Note: the PDK is modified. The flow below ran on IHP SG13G2 with a modified .lib file, in which the cells' delays, pin capacitances and power were randomly rescaled. The results are therefore not those of the original IHP SG13G2. The other PDK files (.lef, .gds, wire RC) are unchanged.

==> config.mk <==
export PLATFORM = ihp-sg13g2
export DESIGN_NAME = mux4way_arbiter
export DESIGN_NICKNAME = d
export VERILOG_FILES = /design/src/rtl/mux_pkg.sv /design/src/rtl/rr_pick4.sv /design/src/rtl/mux4way_arbiter.sv
export SDC_FILE = /design/constraint.sdc
export NUM_CORES = 1
export LEC_CHECK = 0
export BUFFER_PORTS_ARGS = -buffer_cell sg13g2_buf_2
export CAP_MARGIN = 20
export CORE_ASPECT_RATIO = 1.1
export CORE_UTILIZATION = 49
export CTS_CLUSTER_SIZE = 4
export DETAILED_ROUTE_END_ITERATION = 8
export GPL_TIMING_DRIVEN = 0
export LIB_FILES = /design/modified/sg13g2_stdcell_typ_1p20V_25C.lib
export PLACE_DENSITY_LB_ADDON = 0.05
export SYNTH_ARGS = -nofsm -noshare
export SYNTH_HDL_FRONTEND = slang
export SYNTH_SLANG_ARGS = --single-unit
==> constraint.sdc <==
create_clock -name clk -period 1.9 [get_ports clk]
set_input_delay 0.19 -clock clk [delete_from_list [all_inputs] [get_ports clk]]
set_output_delay 0.19 -clock clk [all_outputs]
set_load 0.02 [all_outputs]
==> src/rtl/mux_pkg.sv <==
// mux_pkg: shared definitions for the 4-way channel fabric (mux4way_arbiter,
// dmux4way). Holds the channel count, the 2-bit source select encoding used
// to tag beats, and the pointer advance helper.
package mux_pkg;

  localparam int NUM_CH = 4;

  localparam logic [1:0] SEL_A = 2'b00;
  localparam logic [1:0] SEL_B = 2'b01;
  localparam logic [1:0] SEL_C = 2'b10;
  localparam logic [1:0] SEL_D = 2'b11;

  // Channel after idx, wrapping d back to a (2-bit arithmetic wraps naturally).
  function automatic logic [1:0] next_ptr(input logic [1:0] idx);
    return idx + 2'd1;
  endfunction

endpackage

==> src/rtl/rr_pick4.sv <==
// rr_pick4: combinational 4-way request picker.
// Ports:
//   req[3:0]       request per channel (bit0=a .. bit3=d)
//   ptr[1:0]       channel with highest priority; priority then wraps d->a
//   grant_idx[1:0] first requesting channel at or after ptr (SEL_A if none)
//   any            at least one request is present
module rr_pick4
  import mux_pkg::*;
(
  input  logic [NUM_CH-1:0] req,
  input  logic [1:0]        ptr,
  output logic [1:0]        grant_idx,
  output logic              any
);

  // Walk offsets 0..3 from ptr; the first requesting channel wins.
  always_comb begin
    logic [1:0] idx_s;
    logic       found_s;
    grant_idx = SEL_A;
    found_s   = 1'b0;
    idx_s     = 2'b00;
    for (int k = 0; k < NUM_CH; k++) begin
      idx_s = ptr + k[1:0];
      if (!found_s && req[idx_s]) begin
        grant_idx = idx_s;
        found_s   = 1'b1;
      end else begin
        found_s   = found_s;
      end
    end
    any = |req;
  end

endmodule

==> src/rtl/mux4way_arbiter.sv <==
// mux4way_arbiter: four valid/ready input channels merged into one registered
// output beat tagged with its source select (a=00, b=01, c=10, d=11).
// Build option: MUX4WAY_ARBITER_RR_EN selects round-robin arbitration with a
// rotating pointer; without it priority is fixed a>b>c>d and no pointer exists.
// Ports:
//   clk, reset            clock, asynchronous active-high reset
//   in_valid[3:0]         per-channel valid
//   in_data[4*WIDTH-1:0]  channel i at [i*WIDTH +: WIDTH]
//   in_ready[3:0]         one-hot (or zero) grant, combinational
//   out_valid/out_data/out_sel  registered output beat
//   out_ready             downstream accepts the beat
module mux4way_arbiter
  import mux_pkg::*;
#(
  parameter int WIDTH = 16
) (
  input  logic                    clk,
  input  logic                    reset,
  input  logic [NUM_CH-1:0]       in_valid,
  input  logic [NUM_CH*WIDTH-1:0] in_data,
  output logic [NUM_CH-1:0]       in_ready,
  output logic                    out_valid,
  output logic [WIDTH-1:0]        out_data,
  output logic [1:0]              out_sel,
  input  logic                    out_ready
);

  logic              can_accept_s;
  logic              xfer_s;
  logic              any_s;
  logic [1:0]        grant_s;
  logic [1:0]        ptr_s;
  logic [NUM_CH-1:0] ready_s;
  logic [WIDTH-1:0]  sel_data_s;
  logic              out_valid_r;
  logic [WIDTH-1:0]  out_data_r;
  logic [1:0]        out_sel_r;

`ifdef MUX4WAY_ARBITER_RR_EN
  logic [1:0] ptr_r;

  // Priority pointer: moves to just past the channel that was served.
  always_ff @(posedge clk or posedge reset) begin
    if (reset) begin
      ptr_r <= SEL_A;
    end else if (xfer_s) begin
      ptr_r <= next_ptr(grant_s);
    end else begin
      ptr_r <= ptr_r;
    end
  end

  assign ptr_s = ptr_r;
`else
  assign ptr_s = SEL_A;
`endif

  rr_pick4 u_pick (
    .req       (in_valid),
    .ptr       (ptr_s),
    .grant_idx (grant_s),
    .any       (any_s)
  );

  // Handshake: grant only when the output slot is free or draining this cycle.
  // Reset is folded in so no channel sees ready while the block is held.
  always_comb begin
    can_accept_s = !out_valid_r || out_ready;
    xfer_s       = !reset && can_accept_s && any_s;
    ready_s      = 4'b0000;
    if (xfer_s) begin
      ready_s = 4'b0001 << grant_s;
    end else begin
      ready_s = 4'b0000;
    end
  end

  // Data of the granted channel.
  always_comb begin
    sel_data_s = '0;
    case (grant_s)
      SEL_A:   sel_data_s = in_data[0*WIDTH +: WIDTH];
      SEL_B:   sel_data_s = in_data[1*WIDTH +: WIDTH];
      SEL_C:   sel_data_s = in_data[2*WIDTH +: WIDTH];
      SEL_D:   sel_data_s = in_data[3*WIDTH +: WIDTH];
      default: sel_data_s = '0;
    endcase
  end

  // Output register: load on transfer, clear valid on drain, else hold.
  always_ff @(posedge clk or posedge reset) begin
    if (reset) begin
      out_valid_r <= 1'b0;
      out_data_r  <= '0;
      out_sel_r   <= SEL_A;
    end else if (xfer_s) begin
      out_valid_r <= 1'b1;
      out_data_r  <= sel_data_s;
      out_sel_r   <= grant_s;
    end else if (out_ready) begin
      out_valid_r <= 1'b0;
      out_data_r  <= out_data_r;
      out_sel_r   <= out_sel_r;
    end else begin
      out_valid_r <= out_valid_r;
      out_data_r  <= out_data_r;
      out_sel_r   <= out_sel_r;
    end
  end

  assign in_ready  = ready_s;
  assign out_valid = out_valid_r;
  assign out_data  = out_data_r;
  assign out_sel   = out_sel_r;

endmodule
==> ihp-sg13g2_excerpts/config.mk <==
# From ihp-sg13g2/config.mk (excerpt)
# A value set with ?= is a default, which the design's own settings replace.
export DONT_USE_CELLS += \
sg13g2_lgcp_1 \
sg13g2_sighold \
sg13g2_slgcp_1 \
sg13g2_dfrbp_2
export IO_PLACER_V ?= Metal2
export IO_PLACER_H ?= Metal3
export MIN_ROUTING_LAYER    ?= Metal2
export MAX_ROUTING_LAYER    ?= Metal5
==> ihp-sg13g2_excerpts/tech.lef <==
# From ihp-sg13g2/lef/sg13g2_tech.lef (excerpt)
LAYER Metal1
  TYPE ROUTING ;
  DIRECTION HORIZONTAL ;
  PITCH 0.42 ;
  WIDTH 0.16 ;
END Metal1
LAYER Metal2
  TYPE ROUTING ;
  DIRECTION VERTICAL ;
  PITCH 0.48 ;
  WIDTH 0.20 ;
END Metal2
LAYER Metal3
  TYPE ROUTING ;
  DIRECTION HORIZONTAL ;
  PITCH 0.42 ;
  WIDTH 0.20 ;
END Metal3
LAYER Metal4
  TYPE ROUTING ;
  DIRECTION VERTICAL ;
  PITCH 0.48 ;
  WIDTH 0.20 ;
END Metal4
LAYER Metal5
  TYPE ROUTING ;
  DIRECTION HORIZONTAL ;
  PITCH 0.42 ;
  WIDTH 0.20 ;
END Metal5
# From ihp-sg13g2/lef/sg13g2_stdcell.lef (excerpt)
SITE CoreSite
  CLASS CORE ;
  SIZE 0.48 BY 3.78 ;
END CoreSite
==> ihp-sg13g2_excerpts/setRC.tcl <==
# From ihp-sg13g2/setRC.tcl (excerpt)
# Resistance in kohm and capacitance in pF, per um of wire. Final timing uses extracted values instead.
set_layer_rc -layer Metal2 -resistance 2.53519E-03 -capacitance 1.69121E-04
set_layer_rc -layer Metal3 -resistance 1.54329E-03 -capacitance 1.82832E-04
set_layer_rc -layer Metal4 -resistance 6.31424E-04 -capacitance 1.66454E-04
set_layer_rc -layer Metal5 -resistance 6.84051E-04 -capacitance 8.57431E-05
set_wire_rc -signal -resistance 2.07259E-03 -capacitance 1.73072E-04
set_wire_rc -clock -resistance 2.48603E-03 -capacitance 1.44812E-04
==> ihp-sg13g2_excerpts/modified/cells.lib <==
/* modified .lib: these are not the original PDK's values */
/* An excerpt, not the whole library; the values are the modified ones that the flow read. It holds,
   for a selection of cell families, the type with the most total area after synthesis of run 1.
   Some cells of the worst setup path after synthesis of run 1 are included. Some of that path's
   arcs have their delay table, with only the index points near the path's slews and loads. Of an
   arc's conditions, only those that set its delay on the path are kept. The other tables are
   samples, cut to their first index points. Other cells, attributes and tables are omitted. */
/* /design/modified/sg13g2_stdcell_typ_1p20V_25C.lib (modified) */
library (sg13g2_stdcell_typ_1p20V_25C) {
  delay_model : table_lookup;
  capacitive_load_unit (1,pf);
  leakage_power_unit : "1pW";
  time_unit : "1ns";
  voltage_unit : "1V";
  nom_voltage : 1.2;
  power_lut_template (POWER_7x7ds1) {
    variable_1 : input_transition_time;
    variable_2 : total_output_net_capacitance;
  }
  lu_table_template (TIMING_DELAY_7x7ds1) {
    variable_1 : input_net_transition;
    variable_2 : total_output_net_capacitance;
  }
  power_lut_template (passive_POWER_7x1ds1) {
    variable_1 : input_transition_time;
  }
  cell (sg13g2_a22oi_1) {
    area : 10.8486;
    cell_leakage_power : 355.494;
    pin (Y) {
      direction : "output";
      function : "!((A1*A2)+(B1*B2))";
      timing () {
        related_pin : "A1";
        timing_sense : negative_unate;
        timing_type : combinational;
        cell_rise (TIMING_DELAY_7x7ds1) {
          index_1 ("0.0186, 0.0966");
          index_2 ("0.001, 0.0234, 0.039");
          values ( \
            "0.0816537, 0.28018, 0.416369", \
            "0.123862, 0.330473, 0.467224" \
          );
        }
      }
    }
    pin (A1) {
      direction : "input";
      capacitance : 0.00366226;
      rise_capacitance : 0.00363507;
      fall_capacitance : 0.00368945;
    }
    pin (A2) {
      direction : "input";
      capacitance : 0.00365291;
      rise_capacitance : 0.00371353;
      fall_capacitance : 0.00359231;
    }
    pin (B1) {
      direction : "input";
      capacitance : 0.00358469;
      rise_capacitance : 0.00374656;
      fall_capacitance : 0.00342283;
    }
    pin (B2) {
      direction : "input";
      capacitance : 0.00355816;
      rise_capacitance : 0.00363297;
      fall_capacitance : 0.00348336;
    }
  }
  cell (sg13g2_and2_1) {
    area : 9.072;
    cell_leakage_power : 229.809;
    pin (X) {
      direction : "output";
      function : "(A*B)";
    }
    pin (A) {
      direction : "input";
      capacitance : 0.0032799;
      rise_capacitance : 0.00328224;
      fall_capacitance : 0.00327755;
    }
    pin (B) {
      direction : "input";
      capacitance : 0.00327159;
      rise_capacitance : 0.00334045;
      fall_capacitance : 0.00320273;
    }
  }
  cell (sg13g2_and2_2) {
    area : 10.8864;
    pin (X) {
      direction : "output";
      function : "(A*B)";
      timing () {
        related_pin : "A";
        timing_sense : positive_unate;
        timing_type : combinational;
        cell_rise (TIMING_DELAY_7x7ds1) {
          index_1 ("0.174, 0.3294, 0.6408");
          index_2 ("0.001, 0.0468");
          values ( \
            "0.135799, 0.211537", \
            "0.171502, 0.250848", \
            "0.221097, 0.30868" \
          );
        }
      }
    }
    pin (A) {
      direction : "input";
      capacitance : 0.00327485;
      rise_capacitance : 0.00328001;
      fall_capacitance : 0.00326967;
    }
    pin (B) {
      direction : "input";
      capacitance : 0.00329365;
      rise_capacitance : 0.00336872;
      fall_capacitance : 0.00321859;
    }
  }
  cell (sg13g2_buf_8) {
    area : 23.5872;
    cell_leakage_power : 1690.16;
    pin (X) {
      direction : "output";
      function : "A";
      timing () {
        related_pin : "A";
        timing_sense : positive_unate;
        timing_type : combinational;
        cell_rise (TIMING_DELAY_7x7ds1) {
          index_1 ("0.0186, 0.0966, 0.174, 0.3294, 0.6408");
          index_2 ("0.001, 0.1872");
          values ( \
            "0.0692793, 0.159602", \
            "0.116161, 0.207942", \
            "0.146662, 0.240877", \
            "0.190767, 0.290516", \
            "0.251576, 0.363175" \
          );
        }
      }
    }
    pin (A) {
      direction : "input";
      capacitance : 0.0115638;
      rise_capacitance : 0.0117569;
      fall_capacitance : 0.0113707;
    }
  }
  cell (sg13g2_dfrbpq_1) {
    area : 48.9888;
    cell_leakage_power : 1051.66;
    pin (Q) {
      direction : "output";
      function : "IQ";
      timing () {
        related_pin : "CLK";
        timing_sense : non_unate;
        timing_type : rising_edge;
        cell_rise (TIMING_DELAY_7x7ds1) {
          index_1 ("0.0186, 0.0966");
          index_2 ("0.001, 0.0234");
          values ( \
            "0.142244, 0.201616", \
            "0.176434, 0.236329" \
          );
        }
      }
    }
    pin (CLK) {
      direction : "input";
      capacitance : 0.0034344;
      rise_capacitance : 0.00368199;
      fall_capacitance : 0.00314555;
      internal_power () {
        rise_power (passive_POWER_7x1ds1) {
          index_1 ("0.0186, 0.0966");
          values ( \
            "0.0138085, 0.0133256" \
          );
        }
      }
    }
    pin (D) {
      direction : "input";
      capacitance : 0.00176033;
      rise_capacitance : 0.00174782;
      fall_capacitance : 0.00177285;
    }
    pin (RESET_B) {
      direction : "input";
      capacitance : 0.00630746;
      rise_capacitance : 0.00631977;
      fall_capacitance : 0.00629719;
    }
    ff (IQ,IQN) {
      clear : "RESET_B'";
      clocked_on : "CLK";
      next_state : "D";
    }
  }
  cell (sg13g2_inv_2) {
    area : 7.2576;
    cell_leakage_power : 173.819;
    pin (Y) {
      direction : "output";
      function : "!(A)";
      timing () {
        related_pin : "A";
        timing_sense : negative_unate;
        timing_type : combinational;
        cell_rise (TIMING_DELAY_7x7ds1) {
          index_1 ("0.0186, 0.0966, 0.174");
          index_2 ("0.0468, 0.078, 0.1296");
          values ( \
            "0.0927323, 0.140304, 0.218891", \
            "0.139388, 0.188867, 0.267785", \
            "0.176116, 0.231532, 0.313748" \
          );
        }
      }
    }
    pin (A) {
      direction : "input";
      capacitance : 0.00618562;
      rise_capacitance : 0.00629628;
      fall_capacitance : 0.00607495;
    }
  }
  cell (sg13g2_mux2_1) {
    area : 18.144;
    cell_leakage_power : 529.629;
    pin (X) {
      direction : "output";
      function : "(!S*A0)+(S*A1)";
      timing () {
        related_pin : "S";
        timing_sense : negative_unate;
        timing_type : combinational;
        when : "(A0 * !A1)";
        cell_fall (TIMING_DELAY_7x7ds1) {
          index_1 ("0.0186, 0.0966");
          index_2 ("0.001, 0.0234, 0.039");
          values ( \
            "0.120588, 0.178075, 0.209506", \
            "0.149633, 0.207057, 0.238594" \
          );
        }
      }
      internal_power () {
        related_pin : "S";
        rise_power (POWER_7x7ds1) {
          index_1 ("0.0186, 0.0966, 0.174");
          index_2 ("0.001, 0.0234, 0.039");
          values ( \
            "0.0084414, 0.00879535, 0.00882093", \
            "0.00835645, 0.00869246, 0.00874677", \
            "0.00832743, 0.0085976, 0.00865489" \
          );
        }
      }
    }
    pin (A0) {
      direction : "input";
      capacitance : 0.00258591;
      rise_capacitance : 0.0026254;
      fall_capacitance : 0.00254641;
    }
    pin (A1) {
      direction : "input";
      capacitance : 0.00268269;
      rise_capacitance : 0.00272202;
      fall_capacitance : 0.00264336;
    }
    pin (S) {
      direction : "input";
      capacitance : 0.00469679;
      rise_capacitance : 0.00473983;
      fall_capacitance : 0.00465375;
    }
  }
  cell (sg13g2_nand3_1) {
    area : 9.072;
    cell_leakage_power : 102.006;
    pin (Y) {
      direction : "output";
      function : "!(A*B*C)";
      timing () {
        related_pin : "A";
        timing_sense : negative_unate;
        timing_type : combinational;
        cell_rise (TIMING_DELAY_7x7ds1) {
          index_1 ("0.0186, 0.0966, 0.174");
          index_2 ("0.001, 0.0234");
          values ( \
            "0.0363784, 0.12693", \
            "0.0699978, 0.187963", \
            "0.0866803, 0.236463" \
          );
        }
      }
      internal_power () {
        related_pin : "C";
        rise_power (POWER_7x7ds1) {
          index_1 ("0.0186, 0.0966, 0.174");
          index_2 ("0.001, 0.0234, 0.039");
          values ( \
            "0.00251464, 0.00252738, 0.00248503", \
            "0.00228763, 0.0024133, 0.0024071", \
            "0.00235167, 0.002353, 0.00238698" \
          );
        }
      }
    }
    pin (A) {
      direction : "input";
      capacitance : 0.00331174;
      rise_capacitance : 0.0033531;
      fall_capacitance : 0.00327037;
    }
    pin (B) {
      direction : "input";
      capacitance : 0.00346091;
      rise_capacitance : 0.00358215;
      fall_capacitance : 0.00333968;
    }
    pin (C) {
      direction : "input";
      capacitance : 0.00342605;
      rise_capacitance : 0.00356529;
      fall_capacitance : 0.0032868;
    }
  }
  cell (sg13g2_nor2b_2) {
    area : 12.7008;
    cell_leakage_power : 403.017;
    pin (Y) {
      direction : "output";
      function : "!(A+!B_N)";
      timing () {
        related_pin : "B_N";
        timing_sense : positive_unate;
        timing_type : combinational;
        cell_rise (TIMING_DELAY_7x7ds1) {
          index_1 ("0.0186, 0.0966");
          index_2 ("0.001, 0.0468");
          values ( \
            "0.0777717, 0.211842", \
            "0.115418, 0.249606" \
          );
        }
      }
    }
    pin (A) {
      direction : "input";
      capacitance : 0.00703285;
      rise_capacitance : 0.0072267;
      fall_capacitance : 0.00683901;
    }
    pin (B_N) {
      direction : "input";
      capacitance : 0.00332378;
      rise_capacitance : 0.00337902;
      fall_capacitance : 0.00326854;
    }
  }
  cell (sg13g2_o21ai_1) {
    area : 9.072;
    cell_leakage_power : 148.169;
    pin (Y) {
      direction : "output";
      function : "!((A1+A2)*B1)";
      timing () {
        related_pin : "A1";
        timing_sense : negative_unate;
        timing_type : combinational;
        cell_rise (TIMING_DELAY_7x7ds1) {
          index_1 ("0.0186, 0.0966");
          index_2 ("0.001, 0.0234, 0.039");
          values ( \
            "0.0721888, 0.241517, 0.357463", \
            "0.102976, 0.276515, 0.392766" \
          );
        }
      }
    }
    pin (A1) {
      direction : "input";
      capacitance : 0.00438302;
      rise_capacitance : 0.00450343;
      fall_capacitance : 0.0042626;
    }
    pin (A2) {
      direction : "input";
      capacitance : 0.00434278;
      rise_capacitance : 0.0045858;
      fall_capacitance : 0.00409976;
    }
    pin (B1) {
      direction : "input";
      capacitance : 0.00417252;
      rise_capacitance : 0.00428951;
      fall_capacitance : 0.00405553;
    }
  }
  cell (sg13g2_or2_2) {
    area : 10.8864;
    cell_leakage_power : 200.062;
    pin (X) {
      direction : "output";
      function : "(A+B)";
      timing () {
        related_pin : "A";
        timing_sense : positive_unate;
        timing_type : combinational;
        cell_rise (TIMING_DELAY_7x7ds1) {
          index_1 ("0.0186, 0.0966, 0.174");
          index_2 ("0.001, 0.0468, 0.078");
          values ( \
            "0.0792271, 0.164443, 0.216391", \
            "0.128665, 0.214795, 0.266723", \
            "0.162437, 0.251117, 0.30296" \
          );
        }
      }
    }
    pin (A) {
      direction : "input";
      capacitance : 0.00299643;
      rise_capacitance : 0.00298213;
      fall_capacitance : 0.00301074;
    }
    pin (B) {
      direction : "input";
      capacitance : 0.00278603;
      rise_capacitance : 0.00284996;
      fall_capacitance : 0.00272209;
    }
  }
}
The following results are with the modified .lib, not the original.
Cells and area after synthesis of run 1, for the excerpt's cell types
- cells by type (cell ; number ; total area (µm²)):
    dfrbpq_1 ; 19 ; 930.8
    nand3_1 ; 33 ; 299.4
    mux2_1 ; 13 ; 235.9
    a22oi_1 ; 15 ; 162.7
    buf_8 ; 3 ; 70.8
    nor2b_2 ; 3 ; 38.1
    or2_2 ; 2 ; 21.8
    and2_1 ; 2 ; 18.1
    o21ai_1 ; 2 ; 18.1
    and2_2 ; 1 ; 10.9
    inv_2 ; 1 ; 7.3
    types not in the excerpt (14) ; 58 ; 649.6
    all cells ; 152 ; 2463.4

Worst setup path after synthesis of run 1, arc by arc
Ideal clock, no wire load.
- path kind: in2reg
- arrival at the input port: 0.1900 ns
- arc by arc (cell ; pins ; edge in and out ; input transition (ns) ; load (pF) ; arc delay (ns) ; arrival at the output (ns)):
    inv_2 ; A->Y ; fall->rise ; 0.0000 ; 0.1269 ; 0.2032 ; 0.3932
    and2_2 ; A->X ; rise->rise ; 0.2867 ; 0.0118 ; 0.1801 ; 0.5733
    buf_8 ; A->X ; rise->rise ; 0.0492 ; 0.0240 ; 0.0989 ; 0.6722
    nor2b_2 ; B_N->Y ; rise->rise ; 0.0333 ; 0.0402 ; 0.1996 ; 0.8718
    buf_8 ; A->X ; rise->rise ; 0.1790 ; 0.0474 ; 0.1716 ; 1.0434
    mux2_1 ; S->X ; rise->fall ; 0.0539 ; 0.0018 ; 0.1357 ; 1.1791
- arrival: 1.1791 ns
- data required time: 1.7897 ns
- path slack: 0.6106 ns

The following results are with the modified .lib, not the original.
==> results by group, run 1 <==
Placed design
  – GP Congestion: 0.589
  – Count of input and output buffers: 93
  – DP Cell Count: 261
  – Post-DP HPWL: 6630 um

Critical path
  – Worst setup startpoint: in_valid[0]
  – Critical path launch point type: input pin
  – Critical path class: in2out
  – Worst Path Max Fanout: 8
  – Worst path required time: 1710 ps
  – Reg-to-Reg End: out_data[3]$_DFFE_PP0P_
  – Worst R2R Path Depth: 7
  – CP Capture Type: output port
  – Worst path arrival time: 1570 ps
  – CP endpoint: in_ready[1]
  – FF-to-FF Start: out_valid$_DFFE_PP0P_
  – R2R Setup Slk: 420 ps

Final layout
  – Register area: 931 sq um
  – Share of cells above drive strength 1: 0.462
  – Fillers: 236
  – Final #Nets: 338
  – Area of the multi-input gates: 1370 sq um
  – ANT cells: 0
  – Synthesis-to-layout area growth: 42.3%
  – Post-Layout Cell Count: 266

Synth
  – Synth cell count leaders: nand3_1, dfrbpq_1, nand4_1
  – Library cells used by synthesis: 25
  – Mapped Area: 2460 sq um
  – Mean post-synth cell area: 16.2 sq um
  – Flops & latches, synth: 19
  – Top cell type's share of synthesized area: 0.378
  – Seq/Total Area, Yosys: 0.378
  – Area leader, netlist: dfrbpq_1
  – Mapped Cells: 152
  – Syn nets: 223
  – Most frequent cell after synthesis: nand3_1
  – Leading register cell type out of synthesis: dfrbpq_1
  – Area contributors post-synth: dfrbpq_1, nand3_1, mux2_1, nand3b_1, nand4_1
  – Yosys Warn Count: 1

Die
  – Core Region: 4830 sq um
  – Tap Count: 0
  – Row count: 19
  – Io pins: 94
  – Die area: 11200 sq um
  – Die height: 109 um
  – Initial core utilization: 0.511
  – Die width: 103 um

Clocking
  – Clk root buf: buf_4
  – Worst-path clk slew: 60 ps
  – Longest Clk Path Bufs: 2
  – Postcts setup bufs: 0
  – Resized cells post-CTS: 2
  – CTS tree: built
  – CTS Sinks: 19
  – H-Tree Depth: 2
  – Hold Buf Count CTS: 0
  – CTS Buf Count: 5
  – Worst-Skew Late Latency: 250 ps

Routing
  – Vias/cell: 6.25
  – DR vias: 1662
  – Drt total wl: 7990 um
  – Initial DRC Count: 118
  – DR pass1 iterations: 4
  – DR DRC count: 0
  – Avg WL per Cell: 30.0 um
  – ANT nets after route: 0

Timing
  – Final slew viol count: 0
  – Crit path time final: 1760 ps
  – Final Hold Viols: 0
  – RSZ-0062 raised after global routing: false
  – Worst Max-Slew Pin Slew: 328 ps
  – Final setup fails: 0
  – Slew HR: 0.869
  – Max-fanout violation count: 0
  – Worst Skew: 6.43 ps
  – Period utilization: 0.928
  – Hold Slack: 112 ps
  – Fmax: 567 MHz

GRT
  – Largest net degree at the start of global routing: 9
  – Vias in the first global route: 1773
  – Initial antenna violation count: 0
  – Global Route Usage Sum: 0.0992
  – First-pass GRT wire length: 12100 um
  – Gr ovfl total: 0

Status
  – Status: finished clean

Power
  – Peak VDD IR: 3.89 mV
  – PwrDens: 397 nW/um^2
  – Leakage dissipation: 254 nW

Min path
  – Worst hold path class: in2reg

Flow run
  – Max cap viols: 0
[where the power goes]
part / switching, mW / total [mW] / internal [mW]
Combinational: 0.169 / 0.347 / 0.178
Clock: 0.113 / 0.228 / 0.115
Sequential: 0.0277 / 0.817 / 0.790
[metal layers]
layer | wire length [um] | GRT usage | vias to the layer above
Metal5 | 0 | 0 | -
Metal4 | 331 | 0.00434 | 0
Metal3 | 3840 | 0.160 | 70
Metal2 | 3820 | 0.244 | 765
Metal1 | - | - | 827
[cell usage in the layout, fill, tap and decap left out, types with 7 or more instances in the layout]
master	instances
buf_4	7
a22oi_1	15
buf_2	99
nand3_1	33
nand4_1	16
mux2_1	13
dfrbpq_1	19
buf_1	18
nand3b_1	15
[cells by family (layout without fill, tap and decap cells)]
group	count (synthesis)	after routing	synth area share
AND/OR/NAND/NOR	83	83	0.350
buffers and inverters	14	128	0.0678
flip-flops	19	19	0.378
multiplexers	16	16	0.120
AO/OA/AOI/OAI	20	20	0.0845
[how the worst min path moves through the flow]
stage | startpoint | cells after the start | to
CTS | reset | 2 | out_valid$_DFFE_PP0P_
detailed placement | out_data[9]$_DFFE_PP0P_ | 1 | out_data[9]$_DFFE_PP0P_
finish | reset | 2 | out_valid$_DFFE_PP0P_
global route | reset | 2 | out_valid$_DFFE_PP0P_
global placement | out_data[6]$_DFFE_PP0P_ | 1 | out_data[6]$_DFFE_PP0P_
floorplan | reset | 1 | out_valid$_DFFE_PP0P_
[worst max-delay path, cell delays in order]
cell,delay [ps]
buf_2,100
buf_8,110
buf_1,220
nor2b_2,250
buf_2,190
buf_1,250
and2_1,140
buf_2,120
[sequential cells by signal (all words and copies together) (netlist names)]
signal     count
out_valid      1
out_data      16
out_sel        2
[metrics by stage]
stage	cell area [sq um]	power, mW	utilization	setup WS, ps	TNS, ps
4_1_cts	3510	1.40	0.726	173	0
2_1_floorplan	2460	1.01	-	611	0
3_3_place_gp	3310	1.16	0.685	347	0
3_5_place_dp	3420	1.17	0.709	-389	-3190
5_1_grt	3510	1.44	0.726	86.5	0
6_report	3510	1.39	0.726	137	0
[area by class of cell]
class                           count  share of cell area
Multi-Input combinational cell    119               0.390
Timing Repair Buffer              108               0.274
Sequential cell                    19               0.266
Buffer                             13              0.0455
Clock buffer                        6              0.0233
Inverter                            1             0.00207
(Power assumes the default switching activity.)
==> inputs of run 2 (changes only) <==
Settings changed: ABC_AREA set to 1, CORE_UTILIZATION 49 to 52.
The following results are with the modified .lib, not the original.
==> results by group, run 2 <==
Die
  – Die height: 113 um (+3.6%)
  – Row count: 20 (+1)
  – Core Region: 5330 sq um (+11%)
  – Die width: 106 um (+3.5%)
  – Io pins: 94 (unchanged)
  – Die area: 12000 sq um (+7.3%)
  – Tap Count: 0 (unchanged)
  – Initial core utilization: 0.544 (+0.0334)

Final layout
  – Core Util, Final: 0.736 (+0.0101)
  – Share of cells above drive strength 1: 0.362 (-0.101)
  – Most frequent cells in the layout: buf_2, nor2_1, inv_1
  – ANT cells: 0 (unchanged)
  – Leading cell type in the layout, fill and taps excluded: buf_2
  – Max reg flops: 16 (unchanged)
  – Synthesis-to-layout area growth: 35.4%
  – Final #Nets: 434 (+28%)

Synth
  – Synth cell count leaders: nor2_1, inv_1, nor3_1
  – Mapped Cells: 249 (+64%)
  – Flops & latches, synth: 19 (unchanged)
  – Top cell type's share of synthesized area: 0.321 (-0.0570)
  – Mapped Area: 2900 sq um (+18%)
  – Syn nets: 320 (+43%)
  – Area leader, netlist: dfrbpq_1
  – Library cells used by synthesis: 21 (-16%)
  – Yosys Warn Count: 1 (unchanged)
  – Leading register cell type out of synthesis: dfrbpq_1
  – Most frequent cell after synthesis: nor2_1
  – Area contributors post-synth: dfrbpq_1, nor2_1, nor3_1, nor2b_1, inv_1
  – Seq/Total Area, Yosys: 0.321 (-0.0570)
  – Mean post-synth cell area: 11.7 sq um (-28%)

Routing
  – Avg WL per Cell: 20.0 um (-33%)
  – DR WL Metal4: 134 um (-60%)
  – Drt total wl: 7260 um (-9.2%)
  – DR vias: 1719 (+3.4%)
  – DR DRC count: 0 (unchanged)
  – Metal3 wire length: 3370 um (-12%)
  – Initial DRC Count: 70 (-41%)
  – Vias/cell: 4.75 (-24%)
  – Metal2 Wirelength: 3750 um (-1.7%)
  – ANT nets after route: 0 (unchanged)
  – DR pass1 iterations: 4 (unchanged)

Critical path
  – Critical path class: in2out
  – Worst path arrival time: 1350 ps (-220 ps)
  – R2R Setup Slk: 520 ps (+100 ps)
  – Worst Path Max Fanout: 8 (unchanged)
  – Worst R2R Path Depth: 11 (+4)
  – CP Capture Type: output port
  – Critical path launch point type: input pin
  – Worst path required time: 1710 ps (about the same)

Clocking
  – Longest Clk Path Bufs: 2 (unchanged)
  – Worst-path clk slew: 50 ps (about the same)
  – H-Tree Depth: 2 (unchanged)
  – Postcts setup bufs: 0 (unchanged)
  – Clk root buf: buf_4
  – CTS Buf Count: 5 (unchanged)
  – CTS tree: built
  – Hold Buf Count CTS: 0 (unchanged)
  – CTS Sinks: 19 (unchanged)
  – Resized cells post-CTS: 0 (-2)
  – Worst-Skew Late Latency: 250 ps (about the same)

Timing
  – Worst Skew: 4.88 ps (-1.54 ps)
  – Final slew viol count: 0 (unchanged)
  – Period utilization: 0.808 (-0.120)
  – Final Hold Viols: 0 (unchanged)
  – Worst Max-Slew Pin Slew: 326 ps (-1.55 ps)
  – RSZ-0062 raised after global routing: false
  – Total negative setup slack: 0 ps (unchanged)
  – Crit path time final: 1540 ps (-228 ps)
  – Hold Slack: 201 ps (+88.8 ps)
  – Max-fanout violation count: 0 (unchanged)
  – Slew HR: 0.870 (about the same)
  – Fmax: 651 MHz (+15%)
  – Final setup fails: 0 (unchanged)

GRT
  – Vias in the first global route: 1729 (-2.5%)
  – Initial antenna violation count: 0 (unchanged)
  – First-pass GRT wire length: 10700 um (-11%)
  – Gr ovfl total: 0 (unchanged)
  – Largest net degree at the start of global routing: 9 (unchanged)
  – Global Route Usage Sum: 0.0827 (-0.0166)

Power
  – Seq pwr share: 0.565 (-0.022)
  – Leakage dissipation: 253 nW (-0.47%)
  – Power share of the combinational group: 0.279 (+0.030)
  – Clock Power Share: 0.157 (-0.007)
  – Sw Ratio: 0.220 (-0.00170)
  – Switching pwr: 307 uW (-0.56%)
  – PwrDens: 355 nW/um^2 (-11%)
  – Peak VDD IR: 2.16 mV (-44%)
  – Internal power: 1.09 mW (+0.43%)

Min path
  – Worst hold path class: in2reg
  – Hold Crit Depth: 3 (+1)

Flow run
  – Max cap viols: 0 (unchanged)

Placed design
  – GP Congestion: 0.564 (-4.4%)
  – Post-DP HPWL: 6130 um (-7.6%)
  – Count of input and output buffers: 93 (unchanged)

Status
  – Status: finished clean
[run 2: changes by cell type in the layout (fill, tap and decap cells not counted), moves of 13 or more]
cell	delta
inv_1	+45
nor3_1	+37
a22oi_1	-15
mux2_1	-13
nand4_1	-16
nor2b_1	+28
nand3_1	-24
nand3b_1	-15
nor2_1	+52
[run 2: per-stage QoR]
step / setup slack [ps] / cell area [sq um] / total power [mW] / cells
detailed placement: 275 / 3850 / 1.19 / 356
global placement: 557 / 3740 / 1.17 / 342
CTS: 350 / 3930 / 1.40 / 362
finish: 365 / 3930 / 1.40 / 362
floorplan: 781 / 2900 / 1.04 / 249
global route: 242 / 3930 / 1.45 / 362
[run 2: logic make-up (layout without fill, tap and decap cells)]
kind of cell / count (synthesis) / after routing / synth area share
compound gates: 2 / 2 / 0.00625
flops: 19 / 19 / 0.321
simple gates: 170 / 170 / 0.515
buf+inv: 58 / 171 / 0.158
[run 2: critical path, stage by stage]
cell	delay [ps]
buf_2	90
inv_2	50
nand2_2	50
buf_1	260
buf_2	210
buf_1	240
nor2_1	110
buf_2	150
[run 2: layout make-up]
| class | count | area (sq um) |
|---|---|---|
| fillers | 293 | 1410 |
| flip-flops and latches | 19 | 931 |
| multi-input cells | 172 | 1510 |
| clock buffers | 6 | 81.6 |
| inverters | 50 | 292 |
| plain buffers | 8 | 165 |
| repair buffers | 107 | 945 |
[run 2: final timing paths]
path | from | end
max | in_valid[0] | in_ready[1]
min | out_ready | out_valid$_DFFE_PP0P_
max reg2reg | out_valid$_DFFE_PP0P_ | out_data[7]$_DFFE_PP0P_
min reg2reg | out_data[0]$_DFFE_PP0P_ | out_data[0]$_DFFE_PP0P_
max in group asynchronous | reset | out_data[3]$_DFFE_PP0P_
min in group asynchronous | reset | out_sel[0]$_DFFE_PP0P_
[run 2: routing by layer]
metal	share of wire	track usage	vias to the layer above
Metal1	-	-	990
Metal2	0.52	0.201	700
Metal3	0.46	0.137	29
Metal4	0.018	0	0
Metal5	0	0	-
[run 2: power groups by stage]
stage	clock (mW)	combinational [mW]	sequential, mW
2_1_floorplan	0	0.206	0.833
3_3_place_gp	0	0.379	0.796
3_5_place_dp	0	0.392	0.797
4_1_cts	0.221	0.394	0.788
5_1_grt	0.236	0.422	0.794
6_report	0.219	0.389	0.788
==> inputs of run 3 (changes only) <==
Settings changed: ABC_AREA 1 to 0, CORE_UTILIZATION 52 to 41.
Clock period 1.9 ns to 1.23 ns, I/O delays scaled along.
The following results are with the modified .lib, not the original.
==> results by group, run 3 (synthesis results as in run 1) <==
Status
  – Status: finished clean

Timing
  – Final setup fails: 0 (unchanged)
  – Worst Max-Slew Pin Slew: 319 ps (-7.54 ps)
  – Period utilization: 0.954
  – Slew HR: 0.873 (+0.00301)
  – Total negative setup slack: 0 ps (unchanged)
  – Setup ws final: 56.3 ps (-308 ps)
  – Fmax: 852 MHz
  – Worst Skew: 5.78 ps (+0.893 ps)
  – Final Hold Viols: 0 (unchanged)
  – Max-fanout violation count: 0 (unchanged)
  – Final slew viol count: 0 (unchanged)
  – Hold Slack: 56.3 ps (-144 ps)
  – Crit path time final: 1170 ps

Critical path
  – Critical path launch point type: input pin
  – Worst R2R Path Depth: 7 (-4)
  – Worst path arrival time: 1050 ps (-300 ps)
  – Worst Path Max Fanout: 8 (unchanged)
  – Worst path required time: 1110 ps (-600 ps)
  – Critical path class: in2out
  – FF-to-FF Start: out_valid$_DFFE_PP0P_
  – CP Capture Type: output port
  – R2R Setup Slk: 110 ps (-410 ps)
  – Reg-to-Reg End: out_data[3]$_DFFE_PP0P_

Routing
  – Vias/cell: 6.02 (+27%)
  – DR DRC count: 0 (unchanged)
  – Drt total wl: 8150 um (+12%)
  – Initial DRC Count: 105 (+50%)
  – DR pass1 iterations: 4 (unchanged)
  – DR vias: 1632 (-5.1%)
  – ANT nets after route: 0 (unchanged)
  – Avg WL per Cell: 30.1 um (+50%)

Min path
  – Hold Crit Depth: 2 (-1)
  – Hold_sp: reset
  – Hold worst-path end: out_valid$_DFFE_PP0P_
  – Worst hold path class: in2reg

Clocking
  – CTS Buf Count: 5 (unchanged)
  – CTS tree: built
  – Worst-path clk slew: 60 ps (about the same)
  – H-Tree Depth: 2 (unchanged)
  – Longest Clk Path Bufs: 2 (unchanged)
  – CTS Sinks: 19 (unchanged)
  – Clk root buf: buf_4
  – Hold Buf Count CTS: 0 (unchanged)
  – Worst-Skew Late Latency: 250 ps (about the same)

Power
  – Seq pwr share: 0.584 (+0.019)
  – Switching pwr: 467 uW (+52%)
  – Total power: 2.16 mW (+55%)
  – Clock Power Share: 0.159 (+0.002)
  – Power share of the combinational group: 0.257 (-0.022)
  – Peak VDD IR: 7.83 mV (+260%)
  – Internal power: 1.69 mW (+56%)
  – Sw Ratio: 0.216 (-0.00412)
  – PwrDens: 595 nW/um^2 (+67%)
  – Leakage dissipation: 394 nW (+56%)

Final layout
  – Synthesis-to-layout area growth: 47.5%
  – ANT cells: 0 (unchanged)
  – Fillers: 329 (+12%)
  – Final #Nets: 343 (-21%)
  – Area of the multi-input gates: 1370 sq um (-9.7%)
  – Most frequent cells in the layout: buf_2, nand3_1, dfrbpq_1
  – Register area: 931 sq um (unchanged)
  – Max reg flops: 16 (unchanged)
  – Share of cells above drive strength 1: 0.502 (+0.140)
  – Leading cell type in the layout, fill and taps excluded: buf_2

Placed design
  – Count of input and output buffers: 93 (unchanged)
  – GP Congestion: 0.578 (+2.6%)
  – Post-DP HPWL: 6580 um (+7.4%)
  – Pre-CTS WS: -1030 ps (-1300 ps)

Die
  – Die height: 116 um (+2.6%)
  – Die area: 12700 sq um (+5.2%)
  – Row count: 21 (+5.0%)
  – Io pins: 94 (unchanged)
  – Tap Count: 0 (unchanged)
  – Die width: 109 um (+2.5%)
  – Core Region: 5830 sq um (+9.3%)
  – Initial core utilization: 0.423 (-0.121)

Flow run
  – Max cap viols: 0 (unchanged)

GRT
  – Global Route Usage Sum: 0.0876 (+0.00494)
  – Initial antenna violation count: 0 (unchanged)
  – First-pass GRT wire length: 12000 um (+13%)
  – Largest net degree at the start of global routing: 9 (unchanged)
  – Vias in the first global route: 1763 (+2.0%)
  – Gr ovfl total: 0 (unchanged)
[run 3: cell count changes in the layout (fill, tap and decap cells not counted), sizes merged, moves of 15 or more]
cell,delta
a22oi,+15
inv,-49
mux2,+16
nand3,+24
nand3b,+15
nand4,+16
nor2,-55
nor2b,-31
nor3,-37
[run 3: power by group through the flow]
stage	Sequential (mW)	Combinational [mW]	Clock, mW
after floorplan	1.34	0.216	0
after global placement	1.28	0.517	0
after detailed placement	1.28	0.537	0
after CTS	1.26	0.550	0.351
after global routing	1.27	0.598	0.382
final	1.26	0.556	0.344
[run 3: repair_timing]
action	in CTS	in global routing
gates resized for setup	18	7
setup buffers	3	2
endpoints found under the setup margin	22	11
pin swaps	0	1
[run 3: layer usage]
metal | wire length (um) | GRT usage | up-vias | share of wire
Metal1 | - | - | 839 | -
Metal2 | 3860 | 0.204 | 743 | 0.47
Metal3 | 3990 | 0.153 | 50 | 0.49
Metal4 | 291 | 0 | 0 | 0.036
Metal5 | 0 | 0 | - | 0
[run 3: cell type report]
class,count,share of cell area
buffer,13,0.0444
clock buffer,6,0.0225
inverter,1,0.00200
multi-input combinational,119,0.376
sequential,19,0.256
timing repair buffer,113,0.299
[run 3: per-stage QoR]
step	utilization	instances	area (sq um)
2_1_floorplan	-	152	2460
3_3_place_gp	0.567	245	3310
3_5_place_dp	0.587	261	3420
4_1_cts	0.615	269	3590
5_1_grt	0.623	271	3630
6_report	0.623	271	3630
[run 3: how the worst max path moves through the flow]
stage / from / end / slack [ps] / cells after the start
after floorplan: reset / out_data[2]$_DFFE_PP0P_ / 8 / 6
after global placement: reset / out_data[5]$_DFFE_PP0P_ / -290 / 7
after detailed placement: reset / out_data[9]$_DFFE_PP0P_ / -1030 / 10
after CTS: reset / out_data[0]$_DFFE_PP0P_ / 40 / 8
after global routing: in_valid[1] / in_ready[3] / -1 / 6
final: in_valid[1] / in_ready[3] / 60 / 6
[run 3: worst max-delay path, cell delays in order]
cell	delay (ps)
buf_2	130
nor2_2	160
buf_1	170
buf_2	200
and3_1	140
buf_2	120
